File: src/rtl/beat_sequencer.sv
// Beat sequencer: generates SCAN1/ACTION1/SCAN2/ACTION2 beats, digit strobes, run/step/halt control.
// Latency: start condition at edge n gives beat 0 / digit 0 in the cycle after edge n; all outputs registered.
// Backpressure: none; step while busy is dropped and stop_req counts only during ACTION2 digit periods.
module beat_sequencer #(
  parameter int WORD_BITS    = 20,
  parameter int FLYBACK_TIME = 2,
  parameter int CW           = $clog2(WORD_BITS + FLYBACK_TIME)
) (
  input  logic          clk,
  input  logic          rst,
  input  logic          run,
  input  logic          step,
  input  logic          stop_req,
  output logic [1:0]    beat,
  output logic [CW-1:0] digit,
  output logic          digit_valid,
  output logic          flyback,
  output logic          word_start,
  output logic          kcc,
  output logic          action_wf,
  output logic          xtb,
  output logic          busy,
  output logic          halted
);

  typedef enum logic [2:0] {
    S_IDLE, S_SCAN1, S_ACTION1, S_SCAN2, S_ACTION2
  } state_t;

  localparam logic [CW-1:0] C_LAST_DIGIT = CW'(WORD_BITS - 1);
  localparam logic [CW-1:0] C_TERM       = CW'(WORD_BITS + FLYBACK_TIME - 1);

  state_t        r_state;
  logic [CW-1:0] r_cnt;
  logic          r_stop;
  logic          r_run_q;
  logic          r_step_only;
  logic          r_halted;

  state_t        w_state_nxt;
  logic [CW-1:0] w_cnt_nxt;
  logic          w_stop_nxt;
  logic          w_step_only_nxt;
  logic          w_halted_nxt;
  logic          w_run_start;
  logic          w_term;
  logic          w_busy_nxt;
  logic          w_dv_nxt;
  logic [1:0]    w_beat_nxt;

  assign w_run_start = run && (!r_run_q || !r_halted);
  assign w_term      = (r_cnt == C_TERM);

  // Next-state: start from IDLE, beat counter, beat advance and end-of-instruction decision
  always_comb begin
    w_state_nxt     = r_state;
    w_cnt_nxt       = r_cnt;
    w_stop_nxt      = r_stop;
    w_step_only_nxt = r_step_only;
    w_halted_nxt    = r_halted;
    if (r_state == S_IDLE) begin
      w_cnt_nxt = '0;
      if (w_run_start || step) begin
        w_state_nxt     = S_SCAN1;
        w_halted_nxt    = 1'b0;
        w_stop_nxt      = 1'b0;
        // A step that coincides with a run start still runs continuously
        w_step_only_nxt = !w_run_start;
      end
    end else begin
      w_cnt_nxt = w_term ? '0 : r_cnt + 1'b1;
      if (r_state == S_ACTION2 && r_cnt <= C_LAST_DIGIT) begin
        w_stop_nxt = r_stop || stop_req;
      end
      if (w_term) begin
        case (r_state)
          S_SCAN1:   w_state_nxt = S_ACTION1;
          S_ACTION1: w_state_nxt = S_SCAN2;
          S_SCAN2:   w_state_nxt = S_ACTION2;
          default: begin
            if (r_stop) begin
              w_state_nxt  = S_IDLE;
              w_halted_nxt = 1'b1;
              w_stop_nxt   = 1'b0;
            end else if (run && !r_step_only) begin
              w_state_nxt = S_SCAN1;
            end else begin
              w_state_nxt = S_IDLE;
            end
          end
        endcase
      end
    end
  end

  // Output decode of the upcoming state so the strobes can be registered with it
  always_comb begin
    w_busy_nxt = (w_state_nxt != S_IDLE);
    w_dv_nxt   = w_busy_nxt && (w_cnt_nxt <= C_LAST_DIGIT);
    case (w_state_nxt)
      S_ACTION1: w_beat_nxt = 2'd1;
      S_SCAN2:   w_beat_nxt = 2'd2;
      S_ACTION2: w_beat_nxt = 2'd3;
      default:   w_beat_nxt = 2'd0;
    endcase
  end

  // State, latches and registered outputs
  always_ff @(posedge clk) begin
    if (rst) begin
      r_state     <= S_IDLE;
      r_cnt       <= '0;
      r_stop      <= 1'b0;
      r_run_q     <= 1'b0;
      r_step_only <= 1'b0;
      r_halted    <= 1'b0;
      beat        <= 2'd0;
      digit       <= '0;
      digit_valid <= 1'b0;
      flyback     <= 1'b0;
      word_start  <= 1'b0;
      kcc         <= 1'b0;
      action_wf   <= 1'b0;
      xtb         <= 1'b0;
      busy        <= 1'b0;
    end else begin
      r_state     <= w_state_nxt;
      r_cnt       <= w_cnt_nxt;
      r_stop      <= w_stop_nxt;
      r_run_q     <= run;
      r_step_only <= w_step_only_nxt;
      r_halted    <= w_halted_nxt;
      beat        <= w_beat_nxt;
      // Digit freezes at the last index through flyback, and reads 0 when idle
      digit       <= !w_busy_nxt ? '0 : (w_dv_nxt ? w_cnt_nxt : C_LAST_DIGIT);
      digit_valid <= w_dv_nxt;
      flyback     <= w_busy_nxt && !w_dv_nxt;
      word_start  <= w_busy_nxt && (w_cnt_nxt == '0);
      kcc         <= (w_state_nxt == S_ACTION2) && (w_cnt_nxt == '0);
      action_wf   <= w_dv_nxt && (w_state_nxt == S_ACTION1 || w_state_nxt == S_ACTION2);
      xtb         <= w_dv_nxt && (w_state_nxt == S_ACTION2);
      busy        <= w_busy_nxt;
    end
  end

  assign halted = r_halted;

endmodule

File: config.mk
export PLATFORM = asap7
export DESIGN_NAME = beat_sequencer
export DESIGN_NICKNAME = d
export VERILOG_FILES = /design/src/rtl/beat_sequencer.sv
export SDC_FILE = /design/constraint.sdc
export NUM_CORES = 1
export LEC_CHECK = 0
export ABC_AREA = 1
export BUFFER_PORTS_ARGS = -buffer_cell BUFx2_ASAP7_75t_R
export CORE_MARGIN = 2
export CORE_UTILIZATION = 57
export CORNER = BC
export DETAILED_ROUTE_END_ITERATION = 16
export GPL_ROUTABILITY_DRIVEN = 0
export GPL_TIMING_DRIVEN = 1
export HOLD_SLACK_MARGIN = 8.0
export PLACE_DENSITY = 0.87
export RECOVER_POWER = 100
export SLEW_MARGIN = 20
export SYNTH_ARGS = -nofsm -noshare
export SYNTH_HDL_FRONTEND = slang
export SYNTH_SLANG_ARGS = --single-unit
File: constraint.sdc
# times in ps, capacitances in fF
create_clock -name clk -period 230 [get_ports clk]
set_input_delay 57.5 -clock clk [delete_from_list [all_inputs] [get_ports clk]]
set_output_delay 57.5 -clock clk [all_outputs]
set_load 2 [all_outputs]
==> results of run 1 <==
## layer usage
metal,share of wire,vias up,GRT usage
M1,-,480,-
M2,0.39,562,0.0720
M3,0.51,38,0.0742
M4,0.077,11,0.0166
M5,0.015,0,0.00885
M6,0,0,0
M7,0,-,0
## power by group
group	leakage (nW)	switching [mW]	internal [mW]
Sequential	4.25	0.00423	0.175
Clock	0.179	0.0535	0.0206
Combinational	8.21	0.0235	0.0160
Total	12.6	0.0812	0.212
## flip-flops by register name, summed over array words and instances (netlist names)
| register | cells |
|---|---|
| digit | 5 |
| r_cnt | 5 |
| r_state | 3 |
| beat | 2 |
| action_wf | 1 |
| busy | 1 |
| digit_valid | 1 |
| flyback | 1 |
| halted | 1 |
| kcc | 1 |
| r_run_q | 1 |
| r_step_only | 1 |
| r_stop | 1 |
| word_start | 1 |
| xtb | 1 |
## final cells by class
type	instances	area [um2]
clock buffers	3	0.219
flip-flops and latches	26	7.58
fillers	152	9.64
clock inverters	1	0.0729
well taps	40	1.17
repair buffers	20	1.47
inverters	35	1.62
multi-input cells	83	8.85
## kinds of logic after synthesis
logic type	Yosys count	synth area share
AND/OR/NAND/NOR	61	0.349
buffers and inverters	39	0.114
flip-flops	26	0.404
AO/OA/AOI/OAI	19	0.107
XOR/XNOR	3	0.0256
## through the flow
step	power [mW]	cells	worst slack, ps	area [um2]	util
6_report	0.293	208	24.7	21.0	0.685
5_1_grt	0.302	208	13.5	21.0	0.685
4_1_cts	0.296	208	29.3	21.2	0.692
3_5_place_dp	0.227	204	29.5	20.9	0.682
3_3_place_gp	0.227	204	31.9	20.9	0.682
2_1_floorplan	0.221	148	42.6	18.8	-
## worst max-delay path by stage
stage | startpoint | end | slack, ps
finish | r_state[2] | digit_valid | 25
detailed placement | r_state[2] | action_wf | 30
floorplan | r_cnt[1] | action_wf | 43
CTS | r_cnt[1] | action_wf | 29
global route | r_state[0] | digit_valid | 14
global placement | run | action_wf | 32
## placed cells by master, fill, tap and decap left out, types with 3 or more instances in the layout
| master | n |
|---|---|
| INVx1 | 30 |
| DFFHQNx1 | 26 |
| BUFx2 | 22 |
| NAND2x1 | 17 |
| NOR2x1 | 15 |
| OAI21x1 | 7 |
| AND2x2 | 7 |
| AO21x1 | 6 |
| NOR2x2 | 5 |
| NAND2x2 | 4 |
| AOI21x1 | 4 |
| INVx2 | 4 |
| NAND3x1 | 3 |
| XOR2x2 | 3 |
==> impl_metrics.ini, run 1 <==
[setup_path]
rrSetupSlack_ps = 25
path_buf_inv = 2
critPathMaxFanout = 6
rr_worst_depth = 8
arrival_ps = 235
cpMaxStageDelayCell = DFFHQNx1
r2r-start = r_state[2]
startpoint_type = register
reg2reg_to = digit_valid
cp_common_cell = INVx1
slowest_delay_ps = 62
end_kind = register
crit_required_ps = 259
critPathTopFamily = simple AND/OR/NAND/NOR gates
path_cells = NAND3x1 -> INVx1 -> NOR2x2 -> NAND2x2 -> OAI21x1 -> AOI21x1 -> NAND2x1 -> INVx1
cp_num_cells = 8
path_class = reg -> reg

[cells_and_area]
syn2layout_area_growth_pct = 11.8
drive_gt1_frac = 0.321
antenna_cells = 0
layout.nets = 174

[synth]
synth_common_cells = 29 x INVx1, 26 x DFFHQNx1, 16 x NAND2x1
ys_ff_latch = 26
syn_nets = 153
yosysWarningCount = 1
syn-cell-area_um2 = 18.8
synth_top_cell_by_area = DFFHQNx1
synthTopCellsByArea = DFFHQNx1 40%, NAND2x1 7.5%, NOR2x1 7.0%, INVx1 6.8%, OAI21x1 4.4%
yosysMostFrequentCell = INVx1
synth_top_area_share = 0.404
synthArstFlopShare = 0
syn_area_per_cell_um2 = 0.127
synthFlopType = DFFHQNx1
synth-seq-area-share = 0.404
post_synth_num_cell_types = 26
netlist_instances = 148

[route]
finalWirelength_um = 271
drt_iter0_markers = 15
vias = 1091
dr.pass1.iters = 2
m3WireLength_um = 138
avgViaCountPerCell = 5.25
wl_m2_um = 107
drc = 0
detail-route-antenna-nets = 0
wl_m4_um = 21
wire_per_inst_um = 1.30

[global_routing]
overflow = 0
grt_pass1_vias = 1049
grt_use_total = 0.0356
grt_pass1_wl_um = 457
grt_start_max_net_pins = 16

[hold_path]
holdPathStages = 2
min-delay-start = run
worst_hold_path_type = in -> reg
hold_end = r_run_q

[floorplanning]
rows = 20
die_w_um = 9.74
start_util = 0.613
num_io_pins = 20
fp.dieH_um = 9.74
dieArea_um2 = 94.8
core_area_um2 = 30.6

[timing]
hold_ws_ps = 32.0
period_needed_ps = 205
worstMarginPinSlew_ps = 59.5
slew_headroom = 0.814
setup_viol = 0
hold_violations = 0
final.setup.tns_ps = 0
min_period_over_period = 0.893
slew_viol_final = 0
rsz0062_at_grt = false
max_freq_mhz = 4870
clock_skew_ps = 4.21

[power_and_ir_drop]
vdd_drop_max_mv = 9.46
power.density_nw_per_um2 = 14000
p_leak_nw = 12.6

[clocking]
clk_latency_ps = 38
root_buffer = BUFx2
cts_setup_buffers = 0
clock-sinks = 26
cts_tree = built
cts_resized = 0
cts.clk_slew.worst_paths_ps = 32
cts_buffer_depth = 2
cts_made_buffers = 3
cts_hold_buf = 0
htreeDepth = 1

[placement]
portBuffers = 19
place_hpwl_um = 233

[outcome]
status = complete, no violations

[job]
maxCapViolCount = 0
Note: power is estimated with default switching activity, not from simulation.
==> run 2: changes to the inputs <==
Settings changed: CORE_UTILIZATION 57 to 54, GPL_ROUTABILITY_DRIVEN 0 to unset, PLACE_DENSITY 0.87 to 0.83.
==> run 2 against run 1 <==
Via count up 1.1%. Flip-flop and latch count unchanged. Hold slack worse by 0.088 ps. Wire length down 2.2%. Clock skew up 0.24 ps. Final cell count up 0.96%. Worst setup slack worse by 0.16 ps. First-iteration DRC count rose to 2.7 times the previous value. Combinational power about the same. Die area up 3.3%. Largest power group unchanged.
==> impl_metrics.ini, run 2 (same netlist as run 1, synthesis figures left out) <==
[timing]
setup_viol = 0
clock_skew_ps = 4.45
slew_viol_final = 0
max_freq_mhz = 4870
rsz0062_at_grt = false
slew_headroom = 0.813
worstMarginPinSlew_ps = 59.9
period_needed_ps = 206
final.setup.tns_ps = 0
hold_violations = 0
min_period_over_period = 0.894

[clocking]
cts_hold_buf = 0
cts.clk_slew.worst_paths_ps = 32
clk_latency_ps = 39
cts_tree = built
cts_made_buffers = 3
clock-sinks = 26
cts_buffer_depth = 2
htreeDepth = 1
cts_setup_buffers = 0
cts_resized = 0
root_buffer = BUFx2

[cells_and_area]
drive_gt1_frac = 0.321
layout.nets = 174
syn2layout_area_growth_pct = 12.0
mostFrequentLayoutCells = 30 x INVx1, 26 x DFFHQNx1, 23 x BUFx2, 17 x NAND2x1, 15 x NOR2x1
fin_cells = 210
antenna_cells = 0
layout_commonest_cell = INVx1
reg_top3 = digit x5, r_cnt x5, r_state x3

[floorplanning]
rows = 21
core_area_um2 = 33.1
num_io_pins = 20
dieArea_um2 = 97.9
start_util = 0.567
fp.dieH_um = 9.89
die_w_um = 9.89

[route]
vias = 1103
dr.pass1.iters = 2
wire_per_inst_um = 1.26
m3WireLength_um = 125
drc = 0
finalWirelength_um = 265
avgViaCountPerCell = 5.25
wl_m2_um = 107
drt_iter0_markers = 40
detail-route-antenna-nets = 0
wl_m4_um = 24

[setup_path]
path_class = reg -> reg
arrival_ps = 234
rr_worst_depth = 8
end_kind = register
crit_required_ps = 259
critPathMaxFanout = 5
startpoint_type = register

[placement]
routabilityCongestion = 0.500
place_hpwl_um = 227
portBuffers = 19
dp_cells = 206

[power_and_ir_drop]
p_leak_nw = 12.6
power.total_uw = 293
vdd_drop_max_mv = 9.66
power.density_nw_per_um2 = 13900

[global_routing]
grt_start_max_net_pins = 16
grt_use_total = 0.0349
grt_pass1_vias = 999
grt_pass1_wl_um = 445
overflow = 0

[hold_path]
worst_hold_path_type = in -> reg
holdPathStages = 2

[outcome]
status = complete, no violations

[job]
maxCapViolCount = 0
-- run 2: power by group --
group / switching, mW / leakage [nW] / internal, mW
combinational: 0.0236 / 8.19 / 0.0159
sequential: 0.00420 / 4.25 / 0.175
clock: 0.0536 / 0.179 / 0.0206
total: 0.0814 / 12.6 / 0.211
-- run 2: area by class of cell --
class,instances,area [um2]
sequential,26,7.58
multi-input combinational,83,8.85
clock buffer,3,0.219
tap,42,1.22
inverter,35,1.62
fill,170,12.0
clock inverter,1,0.0729
timing repair buffer,20,1.46
-- run 2: worst max-delay path, cell delays in order (launching register included) --
cell,delay [ps]
DFFHQNx1,59
NAND3x1,25
AOI21x1,22
NOR2x1,13
NAND2x1,23
NOR2x1,13
NAND2x1,17
NAND2x1,14
NOR2x1,9
-- run 2: through the flow --
stage	utilization	setup slack, ps	hold WS, ps	instance area [um2]
after global placement	0.634	31.4	47.5	21.0
final	0.636	24.5	31.9	21.0
after CTS	0.642	32.1	31.7	21.2
after global routing	0.636	13.4	30.3	21.0
after detailed placement	0.634	29.7	47.6	21.0
after floorplan	-	42.6	45.7	18.8
-- run 2: final timing paths --
kind                            startpoint        to  slack (ps)
worst max-delay path            r_state[0]  digit[2]          24
worst min-delay path                   rst    halted          32
worst max register to register  r_state[0]  digit[2]          24
worst min register to register      r_stop    r_stop          49
-- run 2: routing by layer --
metal	track usage	vias to the layer above	share of wire
M1	-	480	-
M2	0.0734	568	0.40
M3	0.0680	44	0.47
M4	0.0160	11	0.091
M5	0.0133	0	0.030
M6	0	0	0
M7	0	-	0
==> run 3: changes to the inputs <==
Settings changed: CORE_ASPECT_RATIO set to 0.9.
==> run 3 against run 2 <==
Non-clock buffer count unchanged. Design area about the same. Worst setup slack worse by 0.41 ps. Sequential share of layout area about the same. First-iteration DRC count down 45%. Final cell count down 0.95%. Core utilization down 0.38 points. Largest cell class unchanged. Hold slack better by 0.73 ps.
==> impl_metrics.ini, run 3 (same netlist as run 1, synthesis figures left out) <==
[placement]
place_hpwl_um = 228
placed_area_um2 = 20.9
dp_cells = 204
routabilityCongestion = 0.497
portBuffers = 19

[route]
wl_m2_um = 109
drc = 0
vias = 1080
wire_per_inst_um = 1.29
detail-route-antenna-nets = 0
finalWirelength_um = 269
m3WireLength_um = 123
dr.pass1.iters = 4
drt_iter0_markers = 22
avgViaCountPerCell = 5.19
wl_m4_um = 28

[cells_and_area]
layout.nets = 174
layout_commonest_cell = INVx1
reg_top3 = digit x5, r_cnt x5, r_state x3
drive_gt1_frac = 0.321
final_area_um2 = 21.0
mostFrequentLayoutCells = 30 x INVx1, 26 x DFFHQNx1, 23 x BUFx2, 17 x NAND2x1, 15 x NOR2x1
syn2layout_area_growth_pct = 12.0
fin_cells = 208
antenna_cells = 0
num-fill-cells = 170

[setup_path]
rr_worst_depth = 8
end_kind = register
critPathMaxFanout = 6
crit_required_ps = 259
path_class = reg -> reg
startpoint_type = register
arrival_ps = 234

[clocking]
clk_latency_ps = 37
cts_tree = built
cts.clk_slew.worst_paths_ps = 31
cts_buffer_depth = 2
htreeDepth = 1
cts_resized = 0
cts_hold_buf = 0
cts_setup_buffers = 0
clock-sinks = 26
root_buffer = BUFx2
cts_made_buffers = 3

[timing]
clock_skew_ps = 3.19
hold_violations = 0
slew_viol_final = 0
setup_viol = 0
worstMarginPinSlew_ps = 61.1
slew_headroom = 0.809
period_needed_ps = 206
max_freq_mhz = 4860
final.setup.tns_ps = 0
rsz0062_at_grt = false
min_period_over_period = 0.895
hold_ws_ps = 32.7

[floorplanning]
rows = 20
start_util = 0.564
core_area_um2 = 33.2
num_io_pins = 20
die_w_um = 10.2
fp.dieH_um = 9.59
dieArea_um2 = 98.0

[global_routing]
grt_start_max_net_pins = 15
grt_pass1_wl_um = 451
overflow = 0
grt_use_total = 0.0358
grt_pass1_vias = 1060

[power_and_ir_drop]
power.total_uw = 298
vdd_drop_max_mv = 4.06
power.density_nw_per_um2 = 14200
p_leak_nw = 12.7

[outcome]
status = complete, no violations

[hold_path]
worst_hold_path_type = in -> reg
holdPathStages = 2

[job]
maxCapViolCount = 0
-- run 3: cell count changes in the layout (fill, tap and decap cells not counted) --
cell	previous run	this run
BUFx4f	0	1
INVx3	2	1
-- run 3: metrics by stage --
stage	setup slack [ps]	utilization
2_1_floorplan	42.6	-
3_3_place_gp	31.6	0.629
3_5_place_dp	29.4	0.629
4_1_cts	30.4	0.639
5_1_grt	14.3	0.632
6_report	24.1	0.632
-- run 3: area by class of cell --
cell class              count  area (um2)  share of cell area
inverters                  35        1.62              0.0770
well taps                  40        1.17              0.0555
multi-input cells          83        8.85               0.421
repair buffers             20        1.46              0.0694
flip-flops and latches     26        7.58               0.361
clock buffers               4       0.335              0.0160
-- run 3: critical path: stages (launching register included) --
cell and delay [ps]:
DFFHQNx1 62, NAND3x1 21, AOI21x1 22, NOR2x1 14, NAND2x1 24, NOR2x1 13, NAND2x1 17, NAND2x1 14
INVx1 8
-- run 3: worst paths after layout --
path                                  from          end  slack (ps)
worst min register to register      r_stop       r_stop          49
worst min-delay path                   run      r_run_q          33
worst max-delay path            r_state[2]  digit_valid          24
worst max register to register  r_state[2]  digit_valid          24
-- run 3: power by group --
part	internal, mW	total, mW	switching, mW
Clock	0.0283	0.0791	0.0508
Combinational	0.0159	0.0395	0.0236
Sequential	0.175	0.179	0.00421
-- run 3: metal layers --
metal,up-vias,global-route usage,part of all wire
M1,480,-,-
M2,542,0.0744,0.41
M3,48,0.0709,0.46
M4,10,0.0178,0.10
M5,0,0.0118,0.026
M6,0,0,0
M7,-,0,0
